## src/rtl/riscv_ctrl_pkg.sv

```systemverilog
// Shared types and constants for the multi-cycle RV32 control FSM.
// States, opcodes, immediate-format codes and datapath mux selects.
package riscv_ctrl_pkg;

  typedef enum logic [2:0] {
    FETCH  = 3'd0,
    DECODE = 3'd1,
    EXEC   = 3'd2,
    MEM    = 3'd3,
    WB     = 3'd4,
    TRAP   = 3'd5
  } state_t;

  typedef enum logic [2:0] {
    CLS_OP     = 3'd0,
    CLS_OP_IMM = 3'd1,
    CLS_LOAD   = 3'd2,
    CLS_STORE  = 3'd3,
    CLS_BRANCH = 3'd4,
    CLS_JALR   = 3'd5,
    CLS_NONE   = 3'd7
  } opclass_t;

  localparam logic [6:0] OPC_OP     = 7'b0110011;
  localparam logic [6:0] OPC_OP_IMM = 7'b0010011;
  localparam logic [6:0] OPC_LOAD   = 7'b0000011;
  localparam logic [6:0] OPC_STORE  = 7'b0100011;
  localparam logic [6:0] OPC_BRANCH = 7'b1100011;
  localparam logic [6:0] OPC_JALR   = 7'b1100111;

  localparam logic [2:0] IMM_I_S   = 3'b000;
  localparam logic [2:0] IMM_SHAMT = 3'b001;
  localparam logic [2:0] IMM_I_U   = 3'b010;
  localparam logic [2:0] IMM_S     = 3'b011;
  localparam logic [2:0] IMM_B     = 3'b100;
  localparam logic [2:0] IMM_ZERO  = 3'b111;

  localparam logic [1:0] PC_PLUS4  = 2'd0;
  localparam logic [1:0] PC_BRANCH = 2'd1;
  localparam logic [1:0] PC_ALU    = 2'd2;

  localparam logic [1:0] WB_ALU = 2'd0;
  localparam logic [1:0] WB_MEM = 2'd1;
  localparam logic [1:0] WB_PC4 = 2'd2;

endpackage

```

## src/rtl/ctrl_imm_decode.sv

```systemverilog
// Combinational opcode classifier: maps opcode/funct3 to the immediate
// format, an opcode class and a supported flag.
module ctrl_imm_decode
  import riscv_ctrl_pkg::*;
(
  input  logic [6:0] i_opcode,
  input  logic [2:0] i_funct3,
  output logic [2:0] o_imm_sel,
  output opclass_t   o_opcode_class,
  output logic       o_supported
);

  always_comb begin
    o_imm_sel      = IMM_ZERO;
    o_opcode_class = CLS_NONE;
    o_supported    = 1'b1;
    case (i_opcode)
      OPC_OP: begin
        o_opcode_class = CLS_OP;
      end
      OPC_OP_IMM: begin
        o_opcode_class = CLS_OP_IMM;
        // Shifts take a shamt field; SLTIU compares unsigned.
        case (i_funct3)
          3'b001, 3'b101: o_imm_sel = IMM_SHAMT;
          3'b011:         o_imm_sel = IMM_I_U;
          default:        o_imm_sel = IMM_I_S;
        endcase
      end
      OPC_LOAD: begin
        o_opcode_class = CLS_LOAD;
        o_imm_sel      = IMM_I_S;
      end
      OPC_STORE: begin
        o_opcode_class = CLS_STORE;
        o_imm_sel      = IMM_S;
      end
      OPC_BRANCH: begin
        o_opcode_class = CLS_BRANCH;
        o_imm_sel      = IMM_B;
      end
      OPC_JALR: begin
        o_opcode_class = CLS_JALR;
        o_imm_sel      = IMM_I_S;
      end
      default: begin
        o_supported = 1'b0;
      end
    endcase
  end

endmodule

```

## src/rtl/multicycle_control_fsm.sv

```systemverilog
// Multi-cycle RV32 main controller: FETCH/DECODE/EXEC/MEM/WB/TRAP sequencer.
// Define CTRL_WATCHDOG_EN to trap after MEM_WAIT_MAX consecutive memory-wait cycles.
module multicycle_control_fsm
  import riscv_ctrl_pkg::*;
#(
  parameter int unsigned MEM_WAIT_MAX = 0
) (
  input  logic        clk,
  input  logic        rst,
  input  logic [31:0] ins,
  output logic        imem_req,
  input  logic        imem_ready,
  output logic        ir_we,
  output logic        dmem_req,
  output logic        dmem_we,
  input  logic        dmem_ready,
  input  logic        branch_taken,
  output logic [2:0]  imm_sel,
  output logic        alu_src_imm,
  output logic        pc_we,
  output logic [1:0]  pc_src,
  output logic        rf_we,
  output logic [1:0]  wb_sel,
  output logic        illegal,
  output logic [2:0]  state_dbg
);

  state_t     r_state;
  state_t     w_state_next;
  logic [2:0] w_imm_sel;
  opclass_t   w_cls;
  logic       w_supported;
  logic       w_wd_trip;
  logic       w_unused_ins;

  // Only opcode and funct3 steer control; the rest of IR feeds the datapath.
  assign w_unused_ins = ^{ins[31:15], ins[11:7]};

  ctrl_imm_decode u_imm_decode (
    .i_opcode       (ins[6:0]),
    .i_funct3       (ins[14:12]),
    .o_imm_sel      (w_imm_sel),
    .o_opcode_class (w_cls),
    .o_supported    (w_supported)
  );

`ifdef CTRL_WATCHDOG_EN
  logic [31:0] r_wait_cnt;
  logic        w_waiting;

  assign w_waiting = ((r_state == FETCH) && !imem_ready) ||
                     ((r_state == MEM) && !dmem_ready);
  assign w_wd_trip = (MEM_WAIT_MAX != 0) && w_waiting &&
                     ((r_wait_cnt + 32'd1) >= 32'(MEM_WAIT_MAX));

  always_ff @(posedge clk) begin
    if (rst) begin
      r_wait_cnt <= '0;
    end else if (w_waiting) begin
      r_wait_cnt <= r_wait_cnt + 32'd1;
    end else begin
      r_wait_cnt <= '0;
    end
  end
`else
  logic [31:0] w_unused_wait_max;
  assign w_unused_wait_max = 32'(MEM_WAIT_MAX);
  assign w_wd_trip         = 1'b0;
`endif

  always_ff @(posedge clk) begin
    if (rst) begin
      r_state <= FETCH;
    end else begin
      r_state <= w_state_next;
    end
  end

  always_comb begin
    w_state_next = r_state;
    imem_req     = 1'b0;
    ir_we        = 1'b0;
    dmem_req     = 1'b0;
    dmem_we      = 1'b0;
    imm_sel      = IMM_I_S;
    alu_src_imm  = 1'b0;
    pc_we        = 1'b0;
    pc_src       = PC_PLUS4;
    rf_we        = 1'b0;
    wb_sel       = WB_ALU;
    illegal      = 1'b0;
    case (r_state)
      FETCH: begin
        imem_req = 1'b1;
        if (imem_ready) begin
          ir_we        = 1'b1;
          w_state_next = DECODE;
        end else if (w_wd_trip) begin
          w_state_next = TRAP;
        end
      end
      DECODE: begin
        imm_sel      = w_imm_sel;
        w_state_next = w_supported ? EXEC : TRAP;
      end
      EXEC: begin
        imm_sel     = w_imm_sel;
        alu_src_imm = (w_cls != CLS_OP) && (w_cls != CLS_BRANCH);
        case (w_cls)
          CLS_BRANCH: begin
            pc_we        = 1'b1;
            pc_src       = branch_taken ? PC_BRANCH : PC_PLUS4;
            w_state_next = FETCH;
          end
          CLS_LOAD, CLS_STORE: w_state_next = MEM;
          default:             w_state_next = WB;
        endcase
      end
      MEM: begin
        imm_sel  = w_imm_sel;
        dmem_req = 1'b1;
        dmem_we  = (w_cls == CLS_STORE);
        if (dmem_ready) begin
          if (w_cls == CLS_STORE) begin
            pc_we        = 1'b1;
            w_state_next = FETCH;
          end else begin
            w_state_next = WB;
          end
        end else if (w_wd_trip) begin
          w_state_next = TRAP;
        end
      end
      WB: begin
        imm_sel      = w_imm_sel;
        rf_we        = 1'b1;
        pc_we        = 1'b1;
        wb_sel       = (w_cls == CLS_LOAD) ? WB_MEM :
                       (w_cls == CLS_JALR) ? WB_PC4 : WB_ALU;
        pc_src       = (w_cls == CLS_JALR) ? PC_ALU : PC_PLUS4;
        w_state_next = FETCH;
      end
      TRAP: begin
        imm_sel = IMM_ZERO;
        illegal = 1'b1;
      end
      default: begin
        w_state_next = FETCH;
      end
    endcase
    // Architectural strobes and a fresh fetch never fire while reset is held.
    if (rst) begin
      imem_req = 1'b0;
      ir_we    = 1'b0;
      pc_we    = 1'b0;
      rf_we    = 1'b0;
    end
  end

  assign state_dbg = r_state;

endmodule

```

## config.mk

```make
export PLATFORM = ihp-sg13g2
export DESIGN_NAME = multicycle_control_fsm
export DESIGN_NICKNAME = d
export VERILOG_FILES = /design/src/rtl/riscv_ctrl_pkg.sv /design/src/rtl/ctrl_imm_decode.sv /design/src/rtl/multicycle_control_fsm.sv
export SDC_FILE = /design/constraint.sdc
export NUM_CORES = 1
export LEC_CHECK = 0
export BUFFER_PORTS_ARGS = -buffer_cell sg13g2_buf_4
export CORE_AREA = 18 18 81 84
export CTS_BUF_LIST = sg13g2_buf_2
export DETAILED_ROUTE_END_ITERATION = 10
export DIE_AREA = 0 0 99 102
export GPL_ROUTABILITY_DRIVEN = 0
export PLACE_DENSITY = 0.61
export SLEW_MARGIN = 20
export SYNTH_ARGS = -nofsm -noshare
export SYNTH_HDL_FRONTEND = slang
export SYNTH_SLANG_ARGS = --single-unit
```

## constraint.sdc

```tcl
create_clock -name clk -period 1.7 [get_ports clk]
set_input_delay 0.17 -clock clk [delete_from_list [all_inputs] [get_ports clk]]
set_output_delay 0.17 -clock clk [all_outputs]
set_load 0.005 [all_outputs]
```

==> out/metrics.cfg, run 1 <==
[floorplanning]
core_area_mm2=0.004010
die_w_um=99
die-height_um=102
io_pins=55
num_rows=17
die_area_mm2=0.01010
start_util=0.2299
tap_cells=0

[setup_path]
r2r_cells=5
crit_arrival_ns=1.14
cp-startpoint=state_dbg[1]
path_class=reg -> out
required_ns=1.53
endpoint=pc_src[0]
critPathMaxStageDelay_ns=0.21
r2r-start=state_dbg[2]
r2r_end=state_dbg[0]
crit_family=simple AND/OR/NAND/NOR gates
cp_cell_sequence=buf_1 -> nand2b_1 -> nor2_1 -> nand3_1 -> nor3_1 -> buf_4
path_max_fanout=8
crit_path_end_kind=output pin
slowest_stage=dfrbpq_1
worstPathBufferInverterCount=2
critPathLaunchType=flop
r2r_slack_ns=0.66
cp_num_cells=6

[placed_design]
place_ws_ns=0.4854
hpwl_mm=2.397
port_buffers=32
placed_cell_area_mm2=0.001370

[grt]
grt_pass1_wl_mm=4.543
gr-total-overflow=0
antenna_found_initial=0
grt_util_all_layers=0.04026
grt_max_degree=9
grt_pass1_vias=686

[final_layout]
design_area_mm2=0.001403
num-nets-final=155
layout-drive-gt1-share=0.3333
n_antenna_cell=0
syn_to_final_growth_pct=52.17
final_cell_mix=buf_4 (32), nor2_1 (8), inv_1 (7)
largest_register_ffs=3
num-fill-cells=278
layout_commonest_cell=buf_4

[clock_network]
clock_latency_ns=0.14
cts_tree=built
clock-sinks=3
h-tree-depth=1
cts_setup_buffers=0
cts_hold_buf=0
root_buffer=buf_2
cts_inserted_buffers=3
post_cts_resized=0
clk_path_buf_depth=2
cts.clk_slew.worst_paths_ns=0.04

[power_and_ir_drop]
power_density_mw_per_mm2=443.8
ir_drop_uv=1986
power_uw=622.5
power_leakage_uw=0.1703

[run_status]
status=finished clean

[route]
route.metal3.wl_mm=1.087
drt_iter0_drc=51
dr.pass1.iters=4
vias=636
wl_metal4_um=27
viasPerCell=5.436
detail-route-antenna-nets=0
wl_per_cell_um=23.36
wl_metal2_mm=1.618
route.detailed.drc=0
wl_mm=2.733

[logic_synthesis]
avgSynthCellArea_um2=11.52
syn_inst=80
ys_types=30
yosys_register_bits=3
ys.flop_type=dfrbpq_1
syn_area_um2=921.7
yosys_warnings=1
ys_seq_area_frac=0.1595

[sta]
period_share=0.7702
relSlewSlack=0.9123
drv_fanout=0
finalMaxSlewViolations=0
period_needed_ns=1.309
worstMarginPinSlew_ns=0.2200
setup_ws_ns=0.3907
rsz0062_at_grt=no
finalSetupViolCount=0
finalHoldViolCount=0
fin_hold_ws_ns=0.2523
fmax_ghz=0.7638
setup_tns_ns=0
fin_skew_ns=0.009139

[hold_path]
hp-class=in -> reg
hp-start=rst

[job]
maxCapViolations=0

==> cell families (layout without fill, tap and decap cells) <==
group | count (synthesis) | in the layout | share of synthesized area
AND/OR/NAND/NOR | 45 | 45 | 0.4823
flip-flops | 3 | 3 | 0.1595
buffers and inverters | 12 | 47 | 0.1083
AO/OA/AOI/OAI | 18 | 18 | 0.2224
multiplexers | 1 | 1 | 0.01969
other | 1 | 3 | 0.007874
==> per-stage QoR <==
step / utilization / cells
5_1_grt: 0.3498 / 117
4_1_cts: 0.3498 / 117
6_report: 0.3498 / 117
2_1_floorplan: - / 82
3_3_place_gp: 0.3416 / 113
3_5_place_dp: 0.3416 / 113
==> tightest hold or removal path, delay by kind of cell <==
kind	cells	cell delay, ns
simple gates	1	0.07
buf+inv	1	0.08
compound gates	1	0.03
==> synthesized netlist by cell type (all sizes together) (3+ instances only) <==
cell,count,area share
inv,6,0.035
nor3,4,0.047
nor2,9,0.075
and2,4,0.039
dfrbpq,3,0.16
nand2,3,0.024
nand4,3,0.035
or2,5,0.051
a21oi,4,0.039
buf,6,0.073
a21o,5,0.069
nor4,4,0.047
a221oi,4,0.063
o21ai,4,0.039
nor2b,4,0.043
==> cell type report <==
type	instances	area (um2)	share of cell area
Timing Repair Buffer	37	500.8	0.3571
Inverter	6	32.66	0.02329
Sequential cell	3	147.0	0.1048
Clock inverter	1	5.443	0.003881
Clock buffer	3	27.22	0.01940
Tie cell	3	21.77	0.01552
Multi-Input combinational cell	64	667.7	0.4761
==> power breakdown <==
part	switching (uW)	total, uW	internal, uW
Sequential	18.9	152	133
Combinational	188	408	220
Clock	25.7	62.1	36.2
==> routing by layer <==
| layer | track usage | part of all wire |
|---|---|---|
| Metal5 | 0 | 0 |
| Metal4 | 0 | 0.0099 |
| Metal3 | 0.05165 | 0.40 |
| Metal2 | 0.1161 | 0.59 |
==> worst min path at each step <==
stage          slack, ns  cells past startpoint           end
2_1_floorplan       0.28                      2  state_dbg[0]
3_3_place_gp        0.39                      3  state_dbg[0]
3_5_place_dp        0.39                      3  state_dbg[0]
4_1_cts             0.25                      3  state_dbg[0]
5_1_grt             0.26                      3  state_dbg[0]
6_report            0.25                      3  state_dbg[0]
Note: power is estimated with default switching activity, not from simulation.
==> inputs of run 2 (changes only) <==
PLACE_DENSITY = 0.63   (was 0.61)
clock period = 1.12 ns   (was 1.7 ns; I/O delays follow)
==> out/metrics.cfg, run 2 (synthesis gave the netlist of run 1 again) <==
[final_layout]
num-nets-final=159
final_cell_mix=buf_4 (33), nor2_1 (7), inv_1 (7)
syn_to_final_growth_pct=60.83
layout-drive-gt1-share=0.3967
largest_register_ffs=3
layout_commonest_cell=buf_4
n_antenna_cell=0
fin_util=0.3697

[sta]
period_share=0.9357
rsz0062_at_grt=yes
period_needed_ns=1.048
finalMaxSlewViolations=0
fin_hold_ws_ns=0.1926
finalHoldViolCount=0
worstMarginPinSlew_ns=0.2387
fmax_ghz=0.9542
drv_fanout=0
finalSetupViolCount=0
relSlewSlack=0.9048
fin_skew_ns=0.001090

[placed_design]
port_buffers=32
hpwl_mm=2.446

[setup_path]
r2r_slack_ns=0.11
path_max_fanout=7
critPathLaunchType=flop
crit_path_end_kind=output pin
cp-startpoint=state_dbg[2]
endpoint=wb_sel[0]
r2r_cells=5
crit_arrival_ns=0.94
path_class=reg -> out
r2r_end=state_dbg[1]
r2r-start=state_dbg[1]
required_ns=1.01

[grt]
gr-total-overflow=0
grt_pass1_wl_mm=4.636
grt_pass1_vias=713
grt_util_all_layers=0.04047
antenna_found_initial=0
grt_max_degree=8

[clock_network]
h-tree-depth=1
cts.clk_slew.worst_paths_ns=0.03
root_buffer=buf_2
clock-sinks=3
cts_inserted_buffers=3
cts_tree=built
clock_latency_ns=0.13
clk_path_buf_depth=2

[power_and_ir_drop]
power_density_mw_per_mm2=665.8
p_clk_frac=0.088
combPwrFrac=0.670
swShare=0.3751
power_leakage_uw=0.1673
switching_power_uw=370.3
power_frac_seq=0.242
power.internal_uw=616.6
ir_drop_uv=6697

[floorplanning]
start_util=0.2299
io_pins=55
tap_cells=0
num_rows=17
die_area_mm2=0.01010
die_w_um=99
die-height_um=102
core_area_mm2=0.004010

[run_status]
status=finished clean

[hold_path]
hold_path_depth=3
hp-class=in -> reg

[route]
wl_per_cell_um=23.74
drt_iter0_drc=41
vias=669
detail-route-antenna-nets=0
route.detailed.drc=0
dr.pass1.iters=4
viasPerCell=5.529
wl_mm=2.873

[job]
maxCapViolations=0

run 2: cell count changes in the layout (fill, tap and decap cells not counted), sizes merged:
cell	previous run	this run
buf	40	44
run 2: worst min path at each step:
stage | slack, ns | startpoint | to
finish | 0.19 | rst | state_dbg[0]
global route | 0.19 | rst | state_dbg[0]
CTS | 0.19 | rst | state_dbg[0]
detailed placement | 0.33 | rst | state_dbg[0]
global placement | 0.33 | rst | state_dbg[0]
floorplan | 0.23 | rst | state_dbg[0]
run 2: through the flow:
stage | power [uW] | instance area, um2 | instances | setup slack (ns) | setup TNS (ns)
global placement | 857.7 | 1386 | 115 | 0.08502 | 0
finish | 987.0 | 1482 | 121 | 0.07198 | 0
CTS | 976.9 | 1441 | 120 | -0.01480 | -0.01480
global route | 1065 | 1482 | 121 | -0.006249 | -0.006249
detailed placement | 875.0 | 1386 | 115 | 0.05219 | 0
floorplan | 553.3 | 936.2 | 82 | 0.2787 | 0
run 2: repair_timing:
item | in CTS | in global routing
setup buffers | 1 | 1
pin swaps | 0 | 1
resized for setup | 2 | 5
hold buffers | 0 | 0
setup endpoints to repair | 3 | 8
run 2: critical path, cell delays in order (launching register included):
cell and delay (ns):
dfrbpq_2 0.22, nor2b_2 0.13, nand2_1 0.14, nor4_1 0.16, buf_4 0.14
run 2: layout make-up:
cell class / count / area [um2]
fill: 275 / 2527
multi-input combinational: 64 / 705.8
timing repair buffer: 41 / 540.7
sequential: 3 / 148.8
inverter: 6 / 32.66
clock buffer: 3 / 27.22
tie: 3 / 21.77
clock inverter: 1 / 5.443
run 2: metal layers:
layer	global-route usage	routed length [um]
Metal4	0	48
Metal3	0.05425	1137
Metal5	0	0
Metal2	0.1138	1687
run 2: power groups by stage:
stage                     Sequential [uW]  Clock (uW)  Combinational, uW
after floorplan                       228           0                326
after detailed placement              236           0                639
final                                 239        86.7                661
after global placement                233           0                624
after global routing                  245        95.2                724
after CTS                             235        87.6                655
==> inputs of run 3 (changes only) <==
CTS_CLUSTER_DIAMETER = 40   (was not set)
PLACE_DENSITY = 0.65   (was 0.63)
SLEW_MARGIN = 0   (was 20)
SYNTH_HIERARCHICAL = 1   (was not set)
==> out/metrics.cfg, run 3 <==
[grt]
grt_util_all_layers=0.04266
grt_pass1_vias=827
grt_pass1_wl_mm=4.896
gr-total-overflow=0
antenna_found_initial=0
grt_max_degree=9

[clock_network]
root_buffer=buf_2
clk_path_buf_depth=2
cts.clk_slew.worst_paths_ns=0.03
h-tree-depth=1
clock-sinks=3
cts_tree=built
cts_inserted_buffers=3
clock_latency_ns=0.14

[sta]
rsz0062_at_grt=yes
setup_tns_ns=0
period_share=0.9879
drv_fanout=0
period_needed_ns=1.106
finalSetupViolCount=0
finalMaxSlewViolations=0
worstMarginPinSlew_ns=0.1631
relSlewSlack=0.9350
fin_skew_ns=0.002555
finalHoldViolCount=0
fmax_ghz=0.9038
setup_ws_ns=0.01358

[power_and_ir_drop]
power_density_mw_per_mm2=263.6
ir_drop_uv=4806
power_uw=453.4
power_leakage_uw=0.1522

[final_layout]
multi_input_area_um2=760.2
final_cell_mix=buf_4 (30), buf_1 (22), o21ai_1 (12)
fin_cells=148
seqCellArea_um2=150.6
n_antenna_cell=0
fin_util=0.4290
num-fill-cells=276
largest_register_ffs=3
layout_commonest_cell=buf_4
num-nets-final=186
syn_to_final_growth_pct=78.53
layout-drive-gt1-share=0.3986

[setup_path]
path_max_fanout=4
crit_path_end_kind=output pin
r2r-start=state_dbg[0]
cp_cell_sequence=buf_16 -> nand3b_1 -> a21o_1 -> nor2b_2 -> nand2_2 -> o21ai_1 -> a22oi_1 -> nor2_1 -> buf_4
path_class=in -> out
required_ns=1.01
crit_arrival_ns=0.99
critPathMaxStageDelay_ns=0.18
critPathLaunchType=primary input
cp-startpoint=ins[3]
slowest_stage=a21o_1

[floorplanning]
tap_cells=0
io_pins=55
core_area_mm2=0.004010
start_util=0.2403
die-height_um=102
num_rows=17
die_w_um=99
die_area_mm2=0.01010

[route]
detail-route-antenna-nets=0
drt_iter0_drc=100
route.detailed.drc=0
wl_mm=3.029
viasPerCell=5.574
wl_per_cell_um=20.47
dr.pass1.iters=5
vias=825

[hold_path]
hp-start=rst
hp-class=in -> reg

[logic_synthesis]
synth_most_common_cell=o21ai_1
synth_area_leaders=dfrbpq_1 (15%), o21ai_1 (11%), a21oi_1 (9.4%)
syn_inst=88
yosys_register_bits=3
synthTopCellsByCount=o21ai_1 (12), a21oi_1 (10), inv_1 (8)
ys.flop_type=dfrbpq_1
synth_top_area_cell=dfrbpq_1
yosys_warnings=4
synth_top_area_share=0.1525
ys_seq_area_frac=0.1525
ys_types=32
avgSynthCellArea_um2=10.95
syn_area_um2=963.4

[placed_design]
place_ws_ns=-0.04204
port_buffers=32
placed_cells=137
hpwl_mm=2.479

[run_status]
status=finished clean

[job]
maxCapViolations=0

==> run 3: cell types whose count changed after synthesis, moves of 3 or more <==
cell,before,now
and2_1,4,1
a21oi_1,4,10
o21ai_1,4,12
nand2b_1,1,4
nand2_1,3,6
a221oi_1,4,1
a21o_1,5,2
==> run 3: final timing paths <==
path	end	slack, ns	cells after the start
max	pc_we	0.01	9
min	state_dbg[2]	0.12	2
max reg2reg	state_dbg[2]	0.13	5
min reg2reg	state_dbg[2]	0.45	3
==> run 3: per-layer routing <==
metal / track usage / routed length, um / vias to the layer above
Metal5: 0 / 0 / -
Metal4: 0 / 99 / 0
Metal3: 0.05277 / 1123 / 21
Metal2: 0.1255 / 1806 / 374
Metal1: - / - / 430
==> run 3: report_power, final <==
part	switching [uW]	total, uW	internal [uW]
clock network	41.1	96.2	55.0
registers	8.83	165	156
logic	82.6	193	110
==> run 3: layout make-up <==
type                            instances  area share
Clock inverter                          1    0.003165
Sequential cell                         3     0.08755
Tie cell                                3     0.01266
Inverter                                9     0.03165
Multi-Input combinational cell         71      0.4420
Timing Repair Buffer                   58      0.4072
Clock buffer                            3     0.01582
==> run 3: metrics by stage <==
stage	area, um2	hold slack [ns]
floorplan	978.0	0.1648
global placement	1526	0.2654
detailed placement	1526	0.2665
CTS	1618	0.1128
global route	1720	0.1200
finish	1720	0.1212
==> run 3: logic make-up (layout without fill, tap and decap cells) <==
kind of cell,count (synthesis),after routing,synth area share
other cells,1,3,0.007533
flops,3,3,0.1525
simple gates,43,43,0.4407
buf+inv,13,71,0.1092
xor+xnor,1,1,0.01507
compound gates,27,27,0.2749
==> run 3: what timing repair did <==
action / CTS / global route
endpoints found under the setup margin: 2 / 13
hold buffers: 0 / 0
gates resized for setup: 5 / 15
setup buffers: 5 / 6
pin swaps: 4 / 8
==> run 3: worst max-delay path: cells and delay by family <==
family	cells	cell delay, ns
buffers and inverters	2	0.15
AOI/OAI and AO/OA	3	0.34
and+or+nand+nor	4	0.38
